--- src/rtl/alu_pkg.sv ---
// Shared opcode encoding, FSM state constants and multiplier iteration count for the
// sequential ALU.
package alu_pkg;

    typedef enum logic [3:0] {
        OP_ADD  = 4'h0,
        OP_ADC  = 4'h1,
        OP_SUB  = 4'h2,
        OP_SBB  = 4'h3,
        OP_AND  = 4'h4,
        OP_OR   = 4'h5,
        OP_XOR  = 4'h6,
        OP_NOT  = 4'h7,
        OP_SHL  = 4'h8,
        OP_SHR  = 4'h9,
        OP_INC  = 4'hA,
        OP_DEC  = 4'hB,
        OP_PASS = 4'hC,
        OP_MUL  = 4'hD
    } op_t;

    typedef logic [1:0] state_t;

    localparam state_t ST_IDLE = 2'd0;
    localparam state_t ST_EXEC = 2'd1;
    localparam state_t ST_MUL  = 2'd2;

    localparam int unsigned MUL_ITER = 8;

endpackage

--- src/rtl/alu_comb.sv ---
// Single-cycle arithmetic/logic for the sequential ALU. Reserved opcodes (and MUL,
// which is handled in alu_seq) pass A through with a cleared carry.
module alu_comb
    import alu_pkg::*;
(
    input  logic [3:0] op,
    input  logic [7:0] a,
    input  logic [7:0] b,
    input  logic       cy_in,
    output logic [7:0] res,
    output logic       cy
);

    always_comb begin
        res = a;
        cy  = 1'b0;
        case (op)
            OP_ADD:  {cy, res} = {1'b0, a} + {1'b0, b};
            OP_ADC:  {cy, res} = {1'b0, a} + {1'b0, b} + {8'd0, cy_in};
            // Bit 8 of the 9-bit difference is the borrow.
            OP_SUB:  {cy, res} = {1'b0, a} - {1'b0, b};
            OP_SBB:  {cy, res} = {1'b0, a} - {1'b0, b} - {8'd0, cy_in};
            OP_AND:  res = a & b;
            OP_OR:   res = a | b;
            OP_XOR:  res = a ^ b;
            OP_NOT:  res = ~a;
            OP_SHL: begin
                res = {a[6:0], 1'b0};
                cy  = a[7];
            end
            OP_SHR: begin
                res = {1'b0, a[7:1]};
                cy  = a[0];
            end
            OP_INC: begin
                res = a + 8'd1;
                cy  = (a == 8'hFF);
            end
            OP_DEC: begin
                res = a - 8'd1;
                cy  = (a == 8'h00);
            end
            OP_PASS: res = b;
            default: begin
                res = a;
                cy  = 1'b0;
            end
        endcase
    end

endmodule

--- src/rtl/alu_seq.sv ---
// Sequential ALU: latches an operation on START, completes in EXEC (1 cycle) or via an
// 8-step shift-add multiply when built with `define ALU_SEQ_MUL_EN.
module alu_seq
    import alu_pkg::*;
(
    input  logic       CLK,
    input  logic       RST,
    input  logic       START,
    input  logic [3:0] OP,
    input  logic [7:0] A,
    input  logic [7:0] B,
    input  logic       CY_IN,
    output logic       BUSY,
    output logic       DONE,
    output logic [7:0] ALU_RESULT,
    output logic       ALU_CY
);

    state_t     state_q, state_d;
    logic [3:0] op_q;
    logic [7:0] a_q, b_q;
    logic       cy_in_q;
    logic       done_q;
    logic [7:0] res_q;
    logic       res_cy_q;

    logic [7:0] comb_res;
    logic       comb_cy;
    logic [7:0] fin_res;
    logic       fin_cy;
    logic       accept;

    assign accept = (state_q == ST_IDLE) && START;

    alu_comb u_alu_comb (
        .op    (op_q),
        .a     (a_q),
        .b     (b_q),
        .cy_in (cy_in_q),
        .res   (comb_res),
        .cy    (comb_cy)
    );

`ifdef ALU_SEQ_MUL_EN
    localparam logic [2:0] CntLast = 3'(MUL_ITER - 1);

    logic [15:0] acc_q, acc_d;
    logic [2:0]  cnt_q;

    // One multiplier bit per cycle, LSB first.
    always_comb begin
        acc_d = acc_q;
        if (b_q[cnt_q]) begin
            acc_d = acc_q + ({8'd0, a_q} << cnt_q);
        end
    end

    always_ff @(posedge CLK or posedge RST) begin
        if (RST) begin
            acc_q <= 16'd0;
            cnt_q <= 3'd0;
        end else if (accept) begin
            acc_q <= 16'd0;
            cnt_q <= 3'd0;
        end else if (state_q == ST_MUL) begin
            acc_q <= acc_d;
            cnt_q <= cnt_q + 3'd1;
        end
    end

    // A finished multiply drains through EXEC, which registers the product.
    always_comb begin
        fin_res = comb_res;
        fin_cy  = comb_cy;
        if (op_q == OP_MUL) begin
            fin_res = acc_q[7:0];
            fin_cy  = |acc_q[15:8];
        end
    end
`else
    always_comb begin
        fin_res = comb_res;
        fin_cy  = comb_cy;
    end
`endif

    always_comb begin
        state_d = state_q;
        case (state_q)
            ST_IDLE: begin
                if (START) begin
`ifdef ALU_SEQ_MUL_EN
                    state_d = (OP == OP_MUL) ? ST_MUL : ST_EXEC;
`else
                    state_d = ST_EXEC;
`endif
                end
            end
            ST_EXEC: state_d = ST_IDLE;
`ifdef ALU_SEQ_MUL_EN
            ST_MUL: begin
                if (cnt_q == CntLast) begin
                    state_d = ST_EXEC;
                end
            end
`endif
            default: state_d = ST_IDLE;
        endcase
    end

    always_ff @(posedge CLK or posedge RST) begin
        if (RST) begin
            state_q <= ST_IDLE;
        end else begin
            state_q <= state_d;
        end
    end

    always_ff @(posedge CLK or posedge RST) begin
        if (RST) begin
            op_q    <= 4'd0;
            a_q     <= 8'd0;
            b_q     <= 8'd0;
            cy_in_q <= 1'b0;
        end else if (accept) begin
            op_q    <= OP;
            a_q     <= A;
            b_q     <= B;
            cy_in_q <= CY_IN;
        end
    end

    always_ff @(posedge CLK or posedge RST) begin
        if (RST) begin
            done_q   <= 1'b0;
            res_q    <= 8'd0;
            res_cy_q <= 1'b0;
        end else begin
            done_q <= (state_q == ST_EXEC);
            if (state_q == ST_EXEC) begin
                res_q    <= fin_res;
                res_cy_q <= fin_cy;
            end
        end
    end

    assign BUSY       = (state_q != ST_IDLE);
    assign DONE       = done_q;
    assign ALU_RESULT = res_q;
    assign ALU_CY     = res_cy_q;

endmodule

--- config.mk ---
export PLATFORM = ihp-sg13g2
export DESIGN_NAME = alu_seq
export DESIGN_NICKNAME = d
export VERILOG_FILES = /design/src/rtl/alu_pkg.sv /design/src/rtl/alu_comb.sv /design/src/rtl/alu_seq.sv
export SDC_FILE = /design/constraint.sdc
export NUM_CORES = 1
export LEC_CHECK = 0
export ABC_AREA = 1
export BUFFER_PORTS_ARGS = -buffer_cell sg13g2_buf_1
export CAP_MARGIN = 20
export CORE_MARGIN = 24
export CORE_UTILIZATION = 50
export CTS_BUF_LIST = sg13g2_buf_8 sg13g2_buf_16
export DETAILED_ROUTE_END_ITERATION = 7
export GPL_TIMING_DRIVEN = 0
export PLACE_DENSITY = 0.69
export SLEW_MARGIN = 20
export SYNTH_ARGS = -nofsm -noshare
export SYNTH_HDL_FRONTEND = slang
export SYNTH_HIERARCHICAL = 1
export SYNTH_SLANG_ARGS = --single-unit
--- constraint.sdc ---
create_clock -name CLK -period 1.9 [get_ports CLK]
set_input_delay 0.095 -clock CLK [delete_from_list [all_inputs] [get_ports CLK]]
set_output_delay 0.095 -clock CLK [all_outputs]
set_load 0.05 [all_outputs]
==> reports/metrics.cfg <==
[status]
status=finished, final reports clean

[grt]
antenna_found_initial=0
grt-ovfl-total=0
grt_usage_pct=7.79
grt_pass1_vias=3534
grt_max_degree=9
grt_pass1_wl_um=21500

[pwr]
p_leak_nw=285
pwr-share-comb_pct=40.9
vdd_drop_max_v=0.00524
p_int_mw=1.88
netSwitchingFraction_pct=34.0
p_clk_share_pct=18.7
p_seq_share_pct=40.4
p_switching_uw=967
p_per_area_nw_per_um2=405

[detailed_routing]
routedWlPerCell_um=22.3
viasPerCell=5.87
route.detailed.drc=0
wl_metal4_um=1130
wl_metal3_um=6090
ant_nets=0
top_layer=Metal5
totalWireLength_um=13700
routed-via-count=3605
dr.pass1.iters=4
wl_metal2_um=6410
initialDrtViolationCount=332

[timing]
final.min_clock_period_ns=1.84
tightest_slew_ns=0.484
relSlewSlack_pct=80.7
finalCritPeriodShare_pct=96.7
setup_slack_ns=0.0633
drv_fanout=0
fin_tns_setup_ns=0
rsz0062_at_grt=true
hold_violations=0
finalMaxSlewViolations=0
fmax_mhz=544
skew_ns=0.00233
finalSetupViolations=0

[critical_path]
cp_max_fo=8
crit_top_cell=nand2_1
path_depth=17
worstPathArrival_ns=1.88
cp_slowest_cell=dfrbpq_2
worst-path-buf-inv=3
r2r_end=ALU_RESULT[7]
critPathKind=reg2reg
r2r_slack_ns=0.06
worstSetupEndpointType=register
reg2reg_from=a_q[0]
rr_worst_depth=17
slowest_delay_ns=0.20
cp_top_family=simple AND/OR/NAND/NOR gates
cp-start-kind=register
crit_required_ns=1.94
worstPathCellList=buf_8 -> buf_4 -> xor2_1 -> and2_1 -> nand2_2 -> nor2_2 -> and2_2 -> nand2_2 -> nand2b_1 -> nand2b_2 -> inv_2 -> nand2_1 -> nor2b_1 -> nor2_2 -> nand2_1 -> nand2_1 -> o21ai_1

[placed_design]
io_buffers=34
gp_congestion=0.485
pre_cts_slack_ns=-0.250
hpwl_um=10500
placed_area_um2=6230

[clock_tree]
clock_latency_ns=0.17
cts_hold_buf=0
tritoncts=done
cts.sinks=32
cts_made_buffers=9
clk_path_buf_depth=2
cts-root-buf=buf_8
h-tree-depth=3
path_clk_slew_ns=0.03

[yosys]
synth_seq_cells=32
ys.warnings.count=4
syn_nets=519
synth.avg_cell_area_um2=11.8
synth_top_flop_cell=dfrbpq_1
synth_cells=495
ys_seq_area_share_pct=26.9
synthesis.area_um2=5830
ys_types=31

[floorplanning]
ioPinCount=35
row_count=27
die-area_um2=24300
die_height_um=156
core_um2=11000
die_width_um=156
tapCellCount=0
start_util_pct=53.1

[layout]
drive_gt1_share_pct=21.0
final_area_um2=7020
multi_input_area_um2=3630
area_growth_syn_to_layout_pct=20.4
seqCellArea_um2=1580
fill_cells=625
nets=640
antenna_cells=0

[worst_hold_path]
hold_end=a_q[7]
hp-start=A[7]
hp-class=in2reg
hold_path_depth=3

[flow_run]
cap_viol_max_count=0

[worst register-to-register path: cells and delay by family (launching register included)]
family | cells | stage delay [ns]
and+or+nand+nor | 12 | 1.07
buffers and inverters | 3 | 0.23
DFF | 1 | 0.20
xor gates and xnor gates | 1 | 0.15
AOI/OAI and AO/OA | 1 | 0.05
[per-stage QoR]
| step | util [%] | instances | hold slack, ns | power, mW |
|---|---|---|---|---|
| after floorplan | - | 495 | 0.203 | 1.91 |
| after global placement | 55.4 | 529 | 0.222 | 2.11 |
| after detailed placement | 56.7 | 550 | 0.231 | 2.15 |
| after CTS | 61.2 | 593 | 0.0857 | 2.76 |
| after global routing | 63.9 | 614 | 0.0855 | 3.02 |
| final | 63.9 | 614 | 0.101 | 2.84 |
[state kept, by name, summed over array words and instances (netlist names)]
signal      flops
ALU_RESULT      8
b_q             8
DONE            1
op_q            4
cy_in_q         1
a_q             8
ALU_CY          1
state_q         1
[final cells by class]
cell class | count | share of cell area [%]
Buffer | 15 | 4.01
Sequential cell | 32 | 22.5
Multi-Input combinational cell | 383 | 51.7
Inverter | 64 | 5.66
Clock buffer | 9 | 3.03
Timing Repair Buffer | 111 | 13.1
[layout by cell type (no fill, tap or decap), types with 3 or more instances in the layout]
cell,n
a21oi_1,15
o21ai_1,27
inv_2,4
nor3_1,4
nor4_1,3
buf_16,3
nand4_1,8
nor2_2,12
inv_1,55
nand3_1,48
buf_1,104
and2_1,6
nand2_2,63
a22oi_1,12
xor2_1,5
nor2b_1,7
nor2_1,44
buf_8,17
xnor2_1,16
buf_2,7
dfrbpq_2,5
a221oi_1,8
nand2b_1,16
nand2_1,80
buf_4,4
inv_4,3
dfrbpq_1,27
[cell families after synthesis]
| group | synth area share (%) |
|---|---|
| compound gates | 11.3 |
| xor+xnor | 5.23 |
| buf+inv | 12.2 |
| flops | 26.9 |
| simple gates | 44.4 |
[worst max-delay path by stage]
stage,startpoint,to,slack (ns)
after floorplan,a_q[0],ALU_RESULT[7],0.31
after global placement,op_q[3],ALU_RESULT[7],0.09
after detailed placement,a_q[1],ALU_RESULT[7],-0.25
after CTS,a_q[1],ALU_RESULT[7],0.001
after global routing,op_q[3],ALU_RESULT[7],-0.07
final,a_q[0],ALU_RESULT[7],0.06
[repair_timing]
action | in CTS | in global routing
resized for setup | 11 | 39
setup endpoints to repair | 7 | 9
pin swaps | 8 | 27
setup buffers | 34 | 29
[power by group through the flow]
stage,combinational (mW),clock (mW),sequential [mW]
final,1.16,0.531,1.15
after global routing,1.28,0.572,1.17
after CTS,1.07,0.540,1.15
after detailed placement,0.995,0,1.15
after global placement,0.962,0,1.15
after floorplan,0.651,0,1.26
[metal layers]
| layer | vias up | track usage, % |
|---|---|---|
| Metal5 | - | 0 |
| Metal4 | 2 | 0.868 |
| Metal3 | 175 | 12.6 |
| Metal2 | 1563 | 18.4 |
| Metal1 | 1865 | - |
[Yosys cell counts, types with 8 or more instances]
cell type | n | area [um2]
xnor2_1 | 16 | 232
nand2b_1 | 16 | 145
a21oi_1 | 15 | 136
nand2_1 | 94 | 682
dfrbpq_1 | 32 | 1570
nand3_1 | 48 | 435
nor2_1 | 49 | 356
nor2b_1 | 8 | 72.6
a221oi_1 | 8 | 116
o21ai_1 | 27 | 245
a22oi_1 | 12 | 130
nand2_2 | 49 | 533
nand4_1 | 8 | 87.1
inv_1 | 59 | 321
Power figures use the tool's default switching activity.
